$ cat src/rtl/iq_decimator.sv
// Complex (I/Q) decimator by RATIO with runtime-selectable pick / average modes.
// Optional feature macro: IQ_DECIM_ROUND_EN (round half up in average mode;
// floor when undefined).
module iq_decimator #(
  parameter int unsigned DATA_W = 32,
  parameter int unsigned RATIO  = 32,
  parameter int unsigned PHASE  = 0,
  parameter int unsigned CNT_W  = $clog2(RATIO)
) (
  input  logic                     clock,
  input  logic                     rst_n,
  input  logic                     clear,
  input  logic                     mode,
  input  logic                     in_valid,
  input  logic signed [DATA_W-1:0] in_real,
  input  logic signed [DATA_W-1:0] in_imag,
  output logic                     out_valid,
  output logic signed [DATA_W-1:0] out_real,
  output logic signed [DATA_W-1:0] out_imag,
  output logic [CNT_W-1:0]         frame_phase
);

  localparam int unsigned ACC_W = DATA_W + CNT_W;
  localparam logic [CNT_W-1:0] LastCnt = CNT_W'(RATIO - 1);
  localparam logic [CNT_W-1:0] PickCnt = CNT_W'(PHASE);

  logic [CNT_W-1:0]         cnt_q, cnt_d;
  logic                     mode_q, mode_d;
  logic signed [ACC_W-1:0]  acc_r_q, acc_r_d, acc_i_q, acc_i_d;
  logic                     valid_q, valid_d;
  logic signed [DATA_W-1:0] out_r_q, out_r_d, out_i_q, out_i_d;

  logic                     frame_start, frame_last, mode_eff;
  logic signed [ACC_W-1:0]  ext_r, ext_i, sum_r, sum_i, fin_r, fin_i;
  logic                     unused_lsb;

  // Frame decode, sign extension, running sums and the scaled average
  always_comb begin
    frame_start = (cnt_q == '0);
    frame_last  = (cnt_q == LastCnt);
    // The first sample of a frame already uses the freshly selected mode
    mode_eff    = frame_start ? mode : mode_q;
    ext_r       = {{CNT_W{in_real[DATA_W-1]}}, in_real};
    ext_i       = {{CNT_W{in_imag[DATA_W-1]}}, in_imag};
    sum_r       = frame_start ? ext_r : acc_r_q + ext_r;
    sum_i       = frame_start ? ext_i : acc_i_q + ext_i;
`ifdef IQ_DECIM_ROUND_EN
    fin_r       = sum_r + (ACC_W'(1) << (CNT_W - 1));
    fin_i       = sum_i + (ACC_W'(1) << (CNT_W - 1));
`else
    fin_r       = sum_r;
    fin_i       = sum_i;
`endif
  end

  // Bits below the binary point are dropped by the divide-by-RATIO slice
  assign unused_lsb = ^{fin_r[CNT_W-1:0], fin_i[CNT_W-1:0]};

  // Next-state: clear wins over in_valid; idle cycles only drop the strobe
  always_comb begin
    cnt_d   = cnt_q;
    mode_d  = mode_q;
    acc_r_d = acc_r_q;
    acc_i_d = acc_i_q;
    valid_d = 1'b0;
    out_r_d = out_r_q;
    out_i_d = out_i_q;
    if (clear) begin
      cnt_d   = '0;
      mode_d  = mode;
      acc_r_d = '0;
      acc_i_d = '0;
    end else if (in_valid) begin
      cnt_d   = frame_last ? '0 : cnt_q + CNT_W'(1);
      mode_d  = mode_eff;
      acc_r_d = sum_r;
      acc_i_d = sum_i;
      if (!mode_eff && (cnt_q == PickCnt)) begin
        valid_d = 1'b1;
        out_r_d = in_real;
        out_i_d = in_imag;
      end else if (mode_eff && frame_last) begin
        // Slice at CNT_W is the arithmetic shift by CNT_W, low DATA_W bits
        valid_d = 1'b1;
        out_r_d = fin_r[CNT_W +: DATA_W];
        out_i_d = fin_i[CNT_W +: DATA_W];
      end
    end
  end

  // State registers with asynchronous active-low reset
  always_ff @(posedge clock or negedge rst_n) begin
    if (!rst_n) begin
      cnt_q   <= '0;
      mode_q  <= 1'b0;
      acc_r_q <= '0;
      acc_i_q <= '0;
      valid_q <= 1'b0;
      out_r_q <= '0;
      out_i_q <= '0;
    end else begin
      cnt_q   <= cnt_d;
      mode_q  <= mode_d;
      acc_r_q <= acc_r_d;
      acc_i_q <= acc_i_d;
      valid_q <= valid_d;
      out_r_q <= out_r_d;
      out_i_q <= out_i_d;
    end
  end

  assign out_valid   = valid_q;
  assign out_real    = out_r_q;
  assign out_imag    = out_i_q;
  assign frame_phase = cnt_q;

endmodule
$ cat config.mk
export PLATFORM = asap7
export DESIGN_NAME = iq_decimator
export DESIGN_NICKNAME = d
export VERILOG_FILES = /design/src/rtl/iq_decimator.sv
export SDC_FILE = /design/constraint.sdc
export NUM_CORES = 1
export LEC_CHECK = 0
export BUFFER_PORTS_ARGS = -buffer_cell BUFx4_ASAP7_75t_R
export CELL_PAD_IN_SITES_DETAIL_PLACEMENT = 1
export CELL_PAD_IN_SITES_GLOBAL_PLACEMENT = 1
export CORE_MARGIN = 3
export CORE_UTILIZATION = 45
export CORNER = BC
export CTS_CLUSTER_DIAMETER = 8
export DETAILED_ROUTE_END_ITERATION = 6
export PLACE_DENSITY_LB_ADDON = 0.1
export SLEW_MARGIN = 5
export SYNTH_ARGS = -nofsm -noshare
export SYNTH_HDL_FRONTEND = slang
export SYNTH_SLANG_ARGS = --single-unit
$ cat constraint.sdc
# times in ps, capacitances in fF
create_clock -name clock -period 1220 [get_ports clock]
set_clock_uncertainty 15 [all_clocks]
set_input_delay 366 -clock clock [delete_from_list [all_inputs] [get_ports clock]]
set_output_delay 366 -clock clock [all_outputs]
set_load 0.5 [all_outputs]
$ cat asap7_excerpts/config.mk
# Some lines of asap7/config.mk
# A value set with ?= is a default, which the design's own settings replace.
export DONT_USE_CELLS          = *x1p*_ASAP7* *xp*_ASAP7*
export DONT_USE_CELLS          += SDF* ICG*
export PLACE_DENSITY ?= 0.60
export MIN_ROUTING_LAYER       ?= M2
export MIN_CLK_ROUTING_LAYER   ?= M4
export MAX_ROUTING_LAYER       ?= M7
$ cat asap7_excerpts/tech.lef
# Some lines of asap7/lef/asap7_tech_1x_201209.lef
LAYER M2
  TYPE ROUTING ;
  DIRECTION HORIZONTAL ;
  WIDTH 0.018 ;
  PITCH 0.045 0.036 ;
END M2
LAYER M3
  TYPE ROUTING ;
  DIRECTION VERTICAL ;
  PITCH 0.036 ;
  WIDTH 0.018 ;
END M3
LAYER M4
  TYPE ROUTING ;
  DIRECTION HORIZONTAL ;
  PITCH 0.048 ;
  WIDTH 0.024 ;
END M4
LAYER M5
  TYPE ROUTING ;
  DIRECTION VERTICAL ;
  PITCH 0.048 ;
  WIDTH 0.024 ;
END M5
LAYER M6
  TYPE ROUTING ;
  DIRECTION HORIZONTAL ;
  PITCH 0.064 ;
  WIDTH 0.032 ;
END M6
LAYER M7
  TYPE ROUTING ;
  DIRECTION VERTICAL ;
  PITCH 0.064 ;
  WIDTH 0.032 ;
  TYPE ROUTING ;
  DIRECTION VERTICAL ;
END M7
# Some lines of asap7/lef/asap7sc7p5t_28_R_1x_220121a.lef
SITE asap7sc7p5t
  CLASS CORE ;
  SIZE 0.054 BY 0.270 ;
END asap7sc7p5t
$ cat asap7_excerpts/setRC.tcl
# Some lines of asap7/setRC.tcl
# kohm/um and fF/um, for estimates until the routed wires are extracted.
set_layer_rc -layer M2 -resistance 4.62311E-02 -capacitance 1.84542E-01
set_layer_rc -layer M3 -resistance 3.63251E-02 -capacitance 1.53955E-01
set_layer_rc -layer M4 -resistance 2.03083E-02 -capacitance 1.89434E-01
set_layer_rc -layer M5 -resistance 1.93005E-02 -capacitance 1.71593E-01
set_layer_rc -layer M6 -resistance 1.18619E-02 -capacitance 1.76146E-01
set_layer_rc -layer M7 -resistance 1.25311E-02 -capacitance 1.47030E-01
set_wire_rc -signal -resistance 3.23151E-02 -capacitance 1.73323E-01
set_wire_rc -clock -resistance 5.13971E-02 -capacitance 1.44549E-01
$ cat asap7_excerpts/cells.lib
/* An excerpt, not the whole library; the values are those that the flow read. It holds, for a
   selection of cell families, the type with the most total area after synthesis of run 1. Some
   cells of the worst setup path after synthesis of run 1 are included. Some of that path's arcs
   have their delay table, with only the index points near the path's slews and loads. Where several
   tables fit an arc's edges, the slowest sets its delay; tables that set no delay on this path are
   left out. All files have the units and conditions of the first. Everything else is left out. */
/* asap7/lib/NLDM/asap7sc7p5t_AO_RVT_FF_nldm_211120.lib.gz */
library (asap7sc7p5t_AO_RVT_FF_nldm_211120) {
  delay_model : table_lookup;
  capacitive_load_unit (1,ff);
  leakage_power_unit : "1pW";
  time_unit : "1ps";
  voltage_unit : "1V";
  nom_temperature : 0;
  nom_voltage : 0.77;
  operating_conditions (PVT_0P77V_0C) {
    process : 1;
    temperature : 0;
    voltage : 0.77;
  }
  lu_table_template (delay_template_7x7_x1) {
    variable_1 : input_net_transition;
    variable_2 : total_output_net_capacitance;
  }
  cell (AO211x2_ASAP7_75t_R) {
    area : 0.23328;
    pin (Y) {
      direction : output;
      function : "(A1 * A2) + (B) + (C)";
      max_capacitance : 92.16;
      timing () {
        related_pin : "A2";
        timing_sense : positive_unate;
        timing_type : combinational;
        cell_rise (delay_template_7x7_x1) {
          index_1 ("10, 20");
          index_2 ("2.88, 5.76, 11.52");
          values ( \
            "23.9385, 28.5103, 36.6463", \
            "25.8262, 30.3513, 38.5315" \
          );
        }
      }
    }
    pin (A1) {
      direction : input;
      capacitance : 0.99904;
      rise_capacitance : 0.983469;
      fall_capacitance : 0.99904;
    }
    pin (A2) {
      direction : input;
      capacitance : 0.946684;
      rise_capacitance : 0.937693;
      fall_capacitance : 0.946684;
    }
    pin (B) {
      direction : input;
      capacitance : 0.903784;
      rise_capacitance : 0.888468;
      fall_capacitance : 0.903784;
    }
    pin (C) {
      direction : input;
      capacitance : 0.944065;
      rise_capacitance : 0.944065;
      fall_capacitance : 0.942056;
    }
  }
  cell (AO21x1_ASAP7_75t_R) {
    area : 0.08748;
    leakage_power () {
      value : 82.0151;
    }
    pin (Y) {
      direction : output;
      function : "(A1 * A2) + (B)";
      max_capacitance : 46.08;
    }
    pin (A1) {
      direction : input;
      capacitance : 0.620008;
      rise_capacitance : 0.620008;
      fall_capacitance : 0.611597;
    }
    pin (A2) {
      direction : input;
      capacitance : 0.634173;
      rise_capacitance : 0.634173;
      fall_capacitance : 0.634001;
    }
    pin (B) {
      direction : input;
      capacitance : 0.634463;
      rise_capacitance : 0.626818;
      fall_capacitance : 0.634463;
    }
  }
}
/* asap7/lib/NLDM/asap7sc7p5t_INVBUF_RVT_FF_nldm_220122.lib.gz */
library (asap7sc7p5t_INVBUF_RVT_FF_nldm_211120) {
  lu_table_template (delay_template_7x7_x1) {
    variable_1 : input_net_transition;
    variable_2 : total_output_net_capacitance;
  }
  cell (BUFx6f_ASAP7_75t_R) {
    area : 0.1458;
    pin (Y) {
      direction : output;
      function : "A";
      max_capacitance : 184.32;
      timing () {
        related_pin : "A";
        timing_sense : positive_unate;
        timing_type : combinational;
        cell_rise (delay_template_7x7_x1) {
          index_1 ("5, 10, 20");
          index_2 ("5.76, 11.52");
          values ( \
            "12.8783, 15.8158", \
            "14.4453, 17.3573", \
            "17.0001, 19.9247" \
          );
        }
      }
    }
    pin (A) {
      direction : input;
      capacitance : 1.33316;
      rise_capacitance : 1.33316;
      fall_capacitance : 1.32962;
    }
  }
}
/* asap7/lib/NLDM/asap7sc7p5t_OA_RVT_FF_nldm_211120.lib.gz */
library (asap7sc7p5t_OA_RVT_FF_nldm_211120) {
  lu_table_template (delay_template_7x7_x1) {
    variable_1 : input_net_transition;
    variable_2 : total_output_net_capacitance;
  }
  cell (OA21x2_ASAP7_75t_R) {
    area : 0.10206;
    pin (Y) {
      direction : output;
      function : "(A1 * B) + (A2 * B)";
      max_capacitance : 92.16;
      timing () {
        related_pin : "A1";
        timing_sense : positive_unate;
        timing_type : combinational;
        cell_rise (delay_template_7x7_x1) {
          index_1 ("5, 10, 20");
          index_2 ("1.44, 2.88");
          values ( \
            "15.7801, 18.3333", \
            "17.2546, 19.8084", \
            "20.0816, 22.6091" \
          );
        }
      }
    }
    pin (A1) {
      direction : input;
      capacitance : 0.618357;
      rise_capacitance : 0.61012;
      fall_capacitance : 0.618357;
    }
    pin (A2) {
      direction : input;
      capacitance : 0.64849;
      rise_capacitance : 0.64849;
      fall_capacitance : 0.648421;
    }
    pin (B) {
      direction : input;
      capacitance : 0.636321;
      rise_capacitance : 0.636321;
      fall_capacitance : 0.629252;
    }
  }
}
/* asap7/lib/NLDM/asap7sc7p5t_SIMPLE_RVT_FF_nldm_211120.lib.gz */
library (asap7sc7p5t_SIMPLE_RVT_FF_nldm_250407) {
  lu_table_template (delay_template_7x7) {
    variable_1 : input_net_transition;
    variable_2 : total_output_net_capacitance;
  }
  cell (AND2x2_ASAP7_75t_R) {
    area : 0.08748;
    cell_leakage_power : 91.3895;
    leakage_power () {
      value : 91.3895;
    }
    pin (Y) {
      direction : output;
      function : "(A * B)";
      max_capacitance : 92.16;
    }
    pin (A) {
      direction : input;
      capacitance : 0.565527;
      rise_capacitance : 0.565527;
      fall_capacitance : 0.554236;
    }
    pin (B) {
      direction : input;
      capacitance : 0.577011;
      rise_capacitance : 0.576139;
      fall_capacitance : 0.577011;
    }
  }
  cell (FAx1_ASAP7_75t_R) {
    area : 0.20412;
    pin (CON) {
      direction : output;
      function : "(!A * !B) + (!A * !CI) + (!B * !CI)";
      max_capacitance : 46.08;
      timing () {
        related_pin : "CI";
        timing_sense : negative_unate;
        timing_type : combinational;
        when : "(A * !B)";
        cell_fall (delay_template_7x7) {
          index_1 ("5, 10");
          index_2 ("1.44, 2.88");
          values ( \
            "14.0294, 19.9788", \
            "15.5025, 21.48" \
          );
        }
      }
    }
    pin (SN) {
      direction : output;
      function : "(A * B * !CI) + (A * !B * CI) + (!A * B * CI) + (!A * !B * !CI)";
      max_capacitance : 46.08;
    }
    pin (A) {
      direction : input;
      capacitance : 2.04328;
      rise_capacitance : 2.04328;
      fall_capacitance : 2.0414;
    }
    pin (B) {
      direction : input;
      capacitance : 2.24198;
      rise_capacitance : 2.23871;
      fall_capacitance : 2.24198;
    }
    pin (CI) {
      direction : input;
      capacitance : 1.65129;
      rise_capacitance : 1.64904;
      fall_capacitance : 1.65129;
    }
  }
  cell (NAND2x1_ASAP7_75t_R) {
    area : 0.08748;
    pin (Y) {
      direction : output;
      function : "(!A) + (!B)";
      max_capacitance : 46.08;
      timing () {
        related_pin : "A";
        timing_sense : negative_unate;
        timing_type : combinational;
        cell_fall (delay_template_7x7) {
          index_1 ("5, 10, 20");
          index_2 ("1.44, 2.88");
          values ( \
            "7.16922, 10.1039", \
            "8.19198, 11.166", \
            "9.55224, 12.9468" \
          );
        }
      }
    }
    pin (A) {
      direction : input;
      capacitance : 1.07898;
      rise_capacitance : 1.07898;
      fall_capacitance : 1.04531;
    }
    pin (B) {
      direction : input;
      capacitance : 1.08055;
      rise_capacitance : 1.07894;
      fall_capacitance : 1.08055;
    }
  }
  cell (XNOR2x2_ASAP7_75t_R) {
    area : 0.16038;
    cell_leakage_power : 154.365;
    leakage_power () {
      value : 154.365;
    }
    pin (Y) {
      direction : output;
      function : "(A * B) + (!A * !B)";
      max_capacitance : 92.16;
      timing () {
        related_pin : "B";
        timing_sense : non_unate;
        timing_type : combinational;
        cell_rise (delay_template_7x7) {
          index_1 ("5, 10, 20");
          index_2 ("1.44, 2.88");
          values ( \
            "20.2804, 22.5535", \
            "21.748, 24.0141", \
            "24.3823, 26.647" \
          );
        }
      }
    }
    pin (A) {
      direction : input;
      capacitance : 1.08224;
      rise_capacitance : 1.07583;
      fall_capacitance : 1.08224;
    }
    pin (B) {
      direction : input;
      capacitance : 1.01434;
      rise_capacitance : 1.01434;
      fall_capacitance : 0.918217;
    }
  }
}
/* asap7/lib/NLDM/asap7sc7p5t_SEQ_RVT_FF_nldm_220123.lib */
library (asap7sc7p5t_SEQ_RVT_FF_nldm_220123) {
  cell (DFFASRHQNx1_ASAP7_75t_R) {
    area : 0.37908;
    leakage_power () {
      value : 190.671;
    }
    pin (QN) {
      direction : output;
      function : "IQN";
      max_capacitance : 46.08;
    }
    pin (CLK) {
      direction : input;
      capacitance : 0.503152;
      rise_capacitance : 0.503152;
      fall_capacitance : 0.502958;
    }
    pin (D) {
      direction : input;
      capacitance : 0.623429;
      rise_capacitance : 0.623429;
      fall_capacitance : 0.620511;
    }
    pin (RESETN) {
      direction : input;
      capacitance : 0.802909;
      rise_capacitance : 0.802909;
      fall_capacitance : 0.800303;
    }
    pin (SETN) {
      direction : input;
      capacitance : 1.16446;
      rise_capacitance : 1.16211;
      fall_capacitance : 1.16446;
    }
    ff (IQN,IQNN) {
      clear : "!SETN";
      clocked_on : "CLK";
      next_state : "!D";
      preset : "!RESETN";
    }
  }
}
# ---- Use of the excerpt's cells after synthesis of run 1
# cell_type count area_um2
set synth_cells_by_type {}
lappend synth_cells_by_type {DFFASRHQNx1 145 54.967}
lappend synth_cells_by_type {XNOR2x2 148 23.736}
lappend synth_cells_by_type {AND2x2 173 15.134}
lappend synth_cells_by_type {AO21x1 162 14.172}
lappend synth_cells_by_type {NAND2x1 122 10.673}
lappend synth_cells_by_type {OA21x2 78 7.961}
lappend synth_cells_by_type {AO211x2 4 0.933}
lappend synth_cells_by_type {BUFx6f 4 0.583}
lappend synth_cells_by_type {FAx1 2 0.408}
lappend synth_cells_by_type {{types not in the excerpt (43)} 910 86.838}
lappend synth_cells_by_type {total 1748 215.405}

# ---- Worst setup path after synthesis of run 1, arc by arc
# No wires, ideal clock.
dict set report synth_path_start {
  kind {input to register}
  port_arrival_ps 366.0
}
# cell_type arc edge_in_out in_slew_ps fanout load_cap_fF arc_delay_ps
set synth_path_arcs {}
lappend synth_path_arcs {AND2x2 B->Y rise->rise 0.0 1 1.65 13.5}
lappend synth_path_arcs {FAx1 CI->CON rise->fall 9.2 3 1.87 17.1}
lappend synth_path_arcs {INVx1 A->Y fall->rise 28.6 3 2.75 17.9}
lappend synth_path_arcs {MAJx2 C->Y rise->rise 22.9 2 2.01 21.6}
lappend synth_path_arcs {AO211x2 A2->Y rise->rise 10.8 5 4.34 26.4}
lappend synth_path_arcs {AND4x2 B->Y rise->rise 17.9 3 2.57 30.2}
lappend synth_path_arcs {OA21x2 A1->Y rise->rise 15.6 1 1.33 18.6}
lappend synth_path_arcs {BUFx6f A->Y rise->rise 8.5 8 6.41 14.3}
lappend synth_path_arcs {NAND2x1 A->Y rise->fall 9.8 3 2.14 9.6}
lappend synth_path_arcs {AO21x1 A1->Y fall->fall 14.3 1 0.58 16.5}
lappend synth_path_arcs {AND2x2 B->Y fall->fall 7.1 3 2.93 16.9}
lappend synth_path_arcs {XNOR2x2 B->Y fall->rise 10.8 2 1.73 22.4}
lappend synth_path_arcs {AND3x1 C->Y rise->rise 9.9 1 0.97 18.7}
lappend synth_path_arcs {OA31x2 A2->Y rise->rise 10.9 1 0.62 19.5}
dict set report synth_capture {
  arrival_ps 629.2
  required_time_ps 1190.3
  setup_slack_ps 561.0
}

==> impl_metrics.py, run 1 <==
metrics = {
    "final_layout": {
        "nets": 2022,
        "final_cell_mix": "INVx1 (199), AND2x2 (173), AO21x1 (161)",
        "fillers": 3287,
        "final_area_sq_um": 240,
        "drive_gt1_frac": 0.389,
        "syn_to_final_growth_pct": 11.5,
        "n_antenna_cell": 0,
        "final_common_cell": "INVx1",
    },
    "pwr": {
        "ir_drop_v": 0.00180,
        "seqPwrFrac": 0.260,
        "powerDensity_nw_per_um2": 3530,
        "p_switching_mw": 0.302,
        "internal-power_mw": 0.544,
        "pwr-share-clk": 0.277,
        "switching_share": 0.357,
        "p_leak_nw": 146,
        "combPwrFrac": 0.463,
    },
    "setup_path": {
        "critPathLaunchType": "input pin",
        "crit_required_ps": 1256,
        "critPathCaptureType": "register",
        "path_class": "input pin to register",
        "cp.arrival_ps": 736,
        "critPathMaxFanout": 61,
    },
    "yosys": {
        "synthDistinctLibCells": 52,
        "synth_top_area_frac": 0.255,
        "synth_top_cell_by_area": "DFFASRHQNx1",
        "yosys_most_used_dff": "DFFASRHQNx1",
        "yosys_warnings": 1,
        "synthArstFlopShare": 1.00,
        "synth_area_sq_um": 215,
        "synth-seq-cells": 145,
        "synth.area.top_cells": "DFFASRHQNx1 (26%), XNOR2x2 (11%), AND2x2 (7.0%)",
        "synth_seq_area_share": 0.255,
        "netlist_instances": 1748,
        "synth.avg_cell_area_sq_um": 0.123,
    },
    "grt": {
        "grt_pass1_wl_um": 9140,
        "grt_max_degree": 97,
        "grt_pass1_vias": 15800,
        "grt_usage": 0.0932,
        "overflow": 0,
    },
    "floorplan": {
        "rows": 80,
        "ios": 139,
        "dieArea_sq_um": 777,
        "fp.dieH_um": 27.9,
        "core_sq_um": 471,
        "start_util": 0.457,
        "die_w_um": 27.9,
    },
    "timing": {
        "hold_slack_ps": 23.2,
        "rsz0062_at_grt": "no",
        "fin_tns_setup_ps": 0,
        "slew_headroom": 0.116,
        "worst_pin_slew_ps": 283,
        "final-setup-viol-count": 0,
        "maxSlewViolCount": 0,
        "fmax_mhz": 1430,
        "min_period_over_period": 0.574,
        "hold_viol_final": 0,
        "fin_crit_ps": 700,
    },
    "clock_network": {
        "postCtsSetupRepairBufs": 0,
        "clk_latency_ps": 65,
        "tritoncts": "built",
        "hold_buffers": 0,
        "htreeDepth": 4,
        "clockBufferDepth": 2,
        "cts_buffers": 17,
        "cts_root_buf": "BUFx8",
        "cts.clk_slew.worst_paths_ps": 10,
        "cts_num_sinks": 145,
        "cts_resized": 0,
    },
    "placed_design": {
        "dpl.hpwl_um": 4540,
        "place_congestion": 0.602,
        "placed_area_sq_um": 233,
        "io_buffers": 138,
    },
    "outcome": {
        "outcome": "complete, no violations",
    },
    "route": {
        "routed-wl-m4_um": 610,
        "viasPerCell": 8.19,
        "wl_m3_um": 2890,
        "routed_wl_um": 6100,
        "drc": 0,
        "wl_m2_um": 2450,
        "drtIter0Drc": 396,
        "routedWlPerCell_um": 2.87,
        "num_vias": 17400,
        "drtPass1Iterations": 4,
        "drtAntennaViolNets": 0,
    },
    "job": {
        "max_cap_violations": 0,
    },
    "min_path": {
        "hold_class": "register to register",
    },
}
## power groups by stage
stage | Clock (mW) | Combinational, mW | Sequential, mW
floorplan | 0 | 0.300 | 0.216
global placement | 0 | 0.390 | 0.222
detailed placement | 0 | 0.393 | 0.223
CTS | 0.237 | 0.395 | 0.220
global route | 0.244 | 0.411 | 0.222
finish | 0.235 | 0.392 | 0.220
## logic make-up after synthesis
logic type               Yosys count  share of synthesized area
other                              1                   0.000203
XOR/XNOR                         166                      0.124
flip-flops                       145                      0.255
AO/OA/AOI/OAI                    558                      0.297
buffers and inverters            311                     0.0807
adder cells (fa/ha/maj)           21                     0.0135
AND/OR/NAND/NOR                  546                      0.229
## worst max-delay path, cell delays in order
cell and delay (ps):
BUFx4 20, OR2x2 41, AO21x2 60, INVx2 102, AND3x1 29, INVx1 9
OR3x1 21, OA21x2 13, OA211x2 24
## worst paths after layout
kind | start | endpoint | slack, ps | depth (start not counted)
worst max register to register | frame_phase[0] | out_imag[26] | 613 | 10
min in group asynchronous | rst_n | out_real[29] | 294 | 1
worst min register to register | out_real[29] | out_real[29] | 23 | 1
worst min-delay path | out_real[29] | out_real[29] | 23 | 1
max in group asynchronous | rst_n | acc_i_q[10] | 765 | 2
worst max-delay path | mode | out_imag[26] | 520 | 9
## per-stage QoR
step	utilization	setup WS [ps]	cells	power, mW
6_report	0.509	520	2124	0.847
5_1_grt	0.509	512	2124	0.877
4_1_cts	0.509	526	2124	0.852
3_5_place_dp	0.494	466	2092	0.616
3_3_place_gp	0.494	470	2092	0.613
2_1_floorplan	-	561	1892	0.516
## cell type report
type | count | area [sq um] | share of cell area
Timing Repair Buffer | 146 | 14.9 | 0.0621
Inverter | 205 | 9.07 | 0.0378
Clock buffer | 22 | 5.93 | 0.0247
Clock inverter | 10 | 1.12 | 0.00468
Tie cell | 145 | 6.34 | 0.0264
Tap cell | 160 | 4.67 | 0.0194
Sequential cell | 145 | 55.0 | 0.229
Multi-Input combinational cell | 1291 | 143 | 0.596
## registers in the layout, indices dropped and copies added, names as in the netlist
signal	cells
out_imag	32
frame_phase	5
mode_q	1
acc_i_q	37
acc_r_q	37
out_real	32
out_valid	1
## synth_stat cells (53+ instances only)
cell         instances
XNOR2x2            148
OR3x1               68
AOI21x1             53
OA211x2            102
DFFASRHQNx1        145
AO21x1             162
BUFx2               92
OA21x2              78
AND3x1              71
AND2x2             173
INVx1              200
NAND2x1            122
## routing by layer
metal | global-route usage | vias to the layer above | part of all wire
M6 | 0 | 0 | 0
M1 | - | 6299 | -
M3 | 0.183 | 927 | 0.47
M7 | 0 | - | 0
M2 | 0.220 | 10100 | 0.40
M5 | 0.0199 | 0 | 0.025
M4 | 0.0305 | 113 | 0.10
No activity file was read; power rests on OpenSTA's default activity.
==> run 2: changes to the inputs <==
--- a/config.mk
+++ b/config.mk
@@ -9,7 +9,7 @@
 export CELL_PAD_IN_SITES_DETAIL_PLACEMENT = 1
 export CELL_PAD_IN_SITES_GLOBAL_PLACEMENT = 1
 export CORE_MARGIN = 3
-export CORE_UTILIZATION = 45
+export CORE_UTILIZATION = 44
 export CORNER = BC
 export CTS_CLUSTER_DIAMETER = 8
 export DETAILED_ROUTE_END_ITERATION = 6
==> constraint.sdc (replaced) <==
# times in ps, capacitances in fF
create_clock -name clock -period 635 [get_ports clock]
set_clock_uncertainty 15 [all_clocks]
set_input_delay 190.5 -clock clock [delete_from_list [all_inputs] [get_ports clock]]
set_output_delay 190.5 -clock clock [all_outputs]
set_load 0.5 [all_outputs]
==> impl_metrics.py, run 2 (synthesis gave the netlist of run 1 again) <==
metrics = {
    "timing": {
        "min_period_over_period": 0.730,
        "maxSlewViolCount": 0,
        "hold_viol_final": 0,
        "fin_tns_setup_ps": 0,
        "rsz0062_at_grt": "no",
        "fin_ws_ps": 171,
        "fin_crit_ps": 464,
        "final-setup-viol-count": 0,
        "fmax_mhz": 2160,
        "slew_headroom": 0.0813,
        "worst_pin_slew_ps": 294,
    },
    "floorplan": {
        "fp.dieH_um": 28.1,
        "start_util": 0.446,
        "dieArea_sq_um": 791,
        "ios": 139,
        "rows": 81,
        "die_w_um": 28.1,
        "core_sq_um": 483,
    },
    "route": {
        "drtAntennaViolNets": 0,
        "routed-wl-m4_um": 578,
        "highest_layer": "M5",
        "wl_m3_um": 2940,
        "wl_m2_um": 2470,
        "drtIter0Drc": 428,
        "routed_wl_um": 6170,
        "routedWlPerCell_um": 2.89,
        "drc": 0,
        "viasPerCell": 8.15,
        "drtPass1Iterations": 4,
        "num_vias": 17400,
    },
    "setup_path": {
        "crit_required_ps": 675,
        "critPathLaunchType": "register",
        "critPathMaxFanout": 62,
        "path_class": "register to register",
        "cp.arrival_ps": 504,
        "critPathCaptureType": "register",
    },
    "job": {
        "max_cap_violations": 0,
    },
    "clock_network": {
        "htreeDepth": 4,
        "cts_num_sinks": 145,
        "cts_buffers": 17,
        "cts_root_buf": "BUFx8",
        "hold_buffers": 0,
        "cts_resized": 0,
        "tritoncts": "built",
        "postCtsSetupRepairBufs": 0,
        "clockBufferDepth": 2,
        "clk_latency_ps": 64,
        "cts.clk_slew.worst_paths_ps": 14,
    },
    "final_layout": {
        "final_common_cell": "INVx1",
        "drive_gt1_frac": 0.391,
        "nets": 2027,
        "final_cell_mix": "INVx1 (199), AND2x2 (173), AO21x1 (161)",
        "n_antenna_cell": 0,
        "top_regs": "acc_i_q: 37 flops, acc_r_q: 37 flops",
        "finalNonFillerCells": 2131,
        "syn_to_final_growth_pct": 11.8,
    },
    "grt": {
        "grt_pass1_wl_um": 9250,
        "grt_pass1_vias": 16000,
        "grt_max_degree": 114,
        "overflow": 0,
        "grt_usage": 0.0917,
    },
    "pwr": {
        "powerDensity_nw_per_um2": 6760,
        "seqPwrFrac": 0.259,
        "ir_drop_v": 0.00377,
        "internal-power_mw": 1.05,
        "p_leak_nw": 147,
        "combPwrFrac": 0.463,
        "p_switching_mw": 0.580,
        "switching_share": 0.356,
        "pwr-share-clk": 0.278,
    },
    "placed_design": {
        "io_buffers": 138,
        "dpl.hpwl_um": 4540,
        "place_inst": 2098,
        "pre_cts_slack_ps": 118,
        "place_congestion": 0.591,
    },
    "outcome": {
        "outcome": "complete, no violations",
    },
    "min_path": {
        "hold_class": "register to register",
    },
}
run 2: cell count changes in the layout (fill, tap and decap cells not counted):
cell / change
BUFx12: +1
BUFx2: -1
INVx3: +3
BUFx3: +3
BUFx16f: +1
BUFx8: -1
INVx4: -1
BUFx6f: +1
INVx5: -1
run 2: layer usage:
layer  vias to the layer above  GRT usage
M3                         883      0.182
M7                           -          0
M2                       10000      0.214
M1                        6309          -
M4                         137     0.0292
M5                           0     0.0212
M6                           0          0
run 2: final timing paths:
path / from / end / slack, ps / depth (start not counted)
hold / removal: out_real[6] / out_real[6] / 23 / 1
max in group asynchronous: rst_n / acc_i_q[10] / 373 / 2
setup / recovery: frame_phase[3] / out_real[19] / 171 / 7
hold reg to reg: out_real[6] / out_real[6] / 23 / 1
min in group asynchronous: rst_n / out_valid / 118 / 1
setup reg to reg: frame_phase[3] / out_real[19] / 171 / 7
run 2: per-stage QoR:
stage | utilization | hold WS [ps] | cell area [sq um] | power [mW]
floorplan | - | 21.9 | 222 | 0.991
global placement | 0.483 | 22.9 | 233 | 1.18
detailed placement | 0.483 | 23.3 | 233 | 1.18
CTS | 0.498 | 23.5 | 241 | 1.64
global route | 0.499 | 24.2 | 241 | 1.69
finish | 0.499 | 22.9 | 241 | 1.63
run 2: final cells by class:
type	instances	area (sq um)
clock buffers	21	5.92
clock inverters	11	1.15
fillers	3405	242
inverters	205	9.07
multi-input cells	1291	143
flip-flops and latches	145	55.0
well taps	162	4.72
tie cells	145	6.34
repair buffers	151	15.6
run 2: power by group through the flow:
stage	combinational (mW)	sequential, mW	clock (mW)
CTS	0.758	0.422	0.458
global route	0.792	0.426	0.470
global placement	0.751	0.426	0
detailed placement	0.755	0.427	0
floorplan	0.576	0.415	0
finish	0.753	0.422	0.452
run 2: worst max-delay path, cell delays in order, from the launching register on:
cell	delay, ps
DFFASRHQNx1	54
AND4x1	69
NAND2x2	49
OR2x2	56
BUFx3	40
OA21x2	51
OA21x2	14
AO21x1	16
==> run 3: changes to the inputs <==
==> constraint.sdc (replaced) <==
# times in ps, capacitances in fF
create_clock -name clock -period 380 [get_ports clock]
set_clock_uncertainty 15 [all_clocks]
set_input_delay 114 -clock clock [delete_from_list [all_inputs] [get_ports clock]]
set_output_delay 114 -clock clock [all_outputs]
set_load 0.5 [all_outputs]
==> impl_metrics.py, run 3 (synthesis gave the netlist of run 1 again) <==
metrics = {
    "placed_design": {
        "dpl.hpwl_um": 4990,
        "pre_cts_slack_ps": -42.2,
        "io_buffers": 138,
        "place_congestion": 0.598,
    },
    "timing": {
        "rsz0062_at_grt": "no",
        "min_period_over_period": 0.966,
        "final-setup-viol-count": 0,
        "slew_headroom": 0.138,
        "fin_tns_setup_ps": 0,
        "fmax_mhz": 2720,
        "hold_viol_final": 0,
        "worst_pin_slew_ps": 276,
        "maxSlewViolCount": 0,
        "fin_crit_ps": 367,
        "fin_ws_ps": 12.7,
        "hold_slack_ps": 23.0,
    },
    "setup_path": {
        "worst_path_largest_cell_delay_ps": 28,
        "r2r_slack_ps": 19,
        "crit_cells": 14,
        "path_class": "input pin to register",
        "worst-r2r-cell-count": 14,
        "cp.arrival_ps": 395,
        "slowest_stage": "AND4x2",
        "critPathCaptureType": "register",
        "critPathMaxFanout": 7,
        "path_cells": "BUFx4, AND2x4, FAx1, INVx1, MAJx2, AO211x2, AND4x2, OA21x2, AO21x2, XNOR2x1, AND2x2, XNOR2x2, AOI211x1, AO21x1",
        "crit_family": "compound AO/OA/AOI/OAI gates",
        "critPathLaunchType": "input pin",
        "timing.rr.end": "out_imag[19]",
        "crit_required_ps": 408,
        "r2r_start": "acc_i_q[0]",
        "crit_buf_inv": 2,
    },
    "outcome": {
        "outcome": "complete, no violations",
    },
    "floorplan": {
        "core_sq_um": 483,
        "dieArea_sq_um": 791,
        "ios": 139,
        "fp.dieH_um": 28.1,
        "rows": 81,
        "die_w_um": 28.1,
        "start_util": 0.446,
    },
    "clock_network": {
        "hold_buffers": 0,
        "cts.clk_slew.worst_paths_ps": 11,
        "postCtsSetupRepairBufs": 0,
        "cts_resized": 0,
        "cts_root_buf": "BUFx8",
        "cts_buffers": 17,
        "clockBufferDepth": 2,
        "cts_num_sinks": 145,
        "clk_latency_ps": 63,
        "tritoncts": "built",
        "htreeDepth": 4,
    },
    "final_layout": {
        "drive_gt1_frac": 0.449,
        "final_cell_mix": "BUFx3 (204), INVx1 (199), AND2x2 (172)",
        "fillers": 3553,
        "top_regs": "acc_i_q: 37 flops, acc_r_q: 37 flops",
        "final_common_cell": "BUFx3",
        "nets": 2229,
        "multi_input_area_sq_um": 143,
        "register_area_sq_um": 55.0,
        "syn_to_final_growth_pct": 20.2,
        "n_antenna_cell": 0,
    },
    "job": {
        "max_cap_violations": 0,
    },
    "min_path": {
        "hold_end": "out_real[7]",
        "hold_class": "register to register",
        "min-delay-start": "out_real[7]",
        "whs_path_depth": 1,
    },
    "route": {
        "drtPass1Iterations": 4,
        "routed-wl-m4_um": 608,
        "drtAntennaViolNets": 0,
        "routedWlPerCell_um": 2.79,
        "routed_wl_um": 6510,
        "num_vias": 18400,
        "wl_m2_um": 2550,
        "viasPerCell": 7.87,
        "drc": 0,
        "drtIter0Drc": 406,
        "wl_m3_um": 3200,
    },
    "grt": {
        "grt_usage": 0.0969,
        "grt_max_degree": 81,
        "grt_pass1_vias": 17000,
        "overflow": 0,
        "grt_pass1_wl_um": 9760,
    },
    "pwr": {
        "p_leak_nw": 162,
        "ir_drop_v": 0.00644,
        "powerDensity_nw_per_um2": 11000,
    },
}
-- run 3: cell type report --
class / count / area share
multi-input combinational: 1291 / 0.553
sequential: 145 / 0.212
timing repair buffer: 353 / 0.129
inverter: 205 / 0.0350
clock buffer: 24 / 0.0249
tie: 145 / 0.0245
tap: 162 / 0.0182
clock inverter: 7 / 0.00220
-- run 3: where the power goes --
group | switching (mW) | internal (mW) | leakage (nW)
Combinational | 0.618 | 0.763 | 139
Sequential | 0.0885 | 0.617 | 16.2
Clock | 0.281 | 0.489 | 6.78
-- run 3: worst reg2reg max path, stage delays in order, from the launching register on --
cell	delay (ps)
DFFASRHQNx1	45
INVx1	18
AND2x4	17
FAx1	18
INVx1	16
MAJx2	24
AO211x2	25
AND4x2	28
OA21x2	26
AO21x2	26
XNOR2x1	17
AND2x2	18
XNOR2x2	27
AOI211x1	10
AO21x1	15
-- run 3: worst max path at each step --
stage,start,to,slack (ps)
2_1_floorplan,in_imag[0],out_imag[19],-25
3_3_place_gp,in_imag[0],out_imag[19],-41
3_5_place_dp,in_imag[0],out_imag[19],-42
4_1_cts,acc_i_q[0],out_imag[19],17
5_1_grt,in_imag[0],out_imag[19],7
6_report,in_imag[0],out_imag[19],13
-- run 3: stage by stage --
step	util	power (mW)	std cells	cell area (sq um)
final	0.536	2.86	2332	259
after global routing	0.536	2.96	2332	259
after CTS	0.536	2.87	2332	259
after detailed placement	0.522	2.10	2301	252
after global placement	0.522	2.08	2301	252
after floorplan	-	1.66	1892	222
-- run 3: layer usage --
layer | part of all wire | GRT usage | vias to the layer above
M3 | 0.49 | 0.199 | 983
M5 | 0.024 | 0.0198 | 0
M7 | 0 | 0 | -
M4 | 0.093 | 0.0292 | 112
M2 | 0.39 | 0.221 | 10600
M6 | 0 | 0 | 0
M1 | - | - | 6713
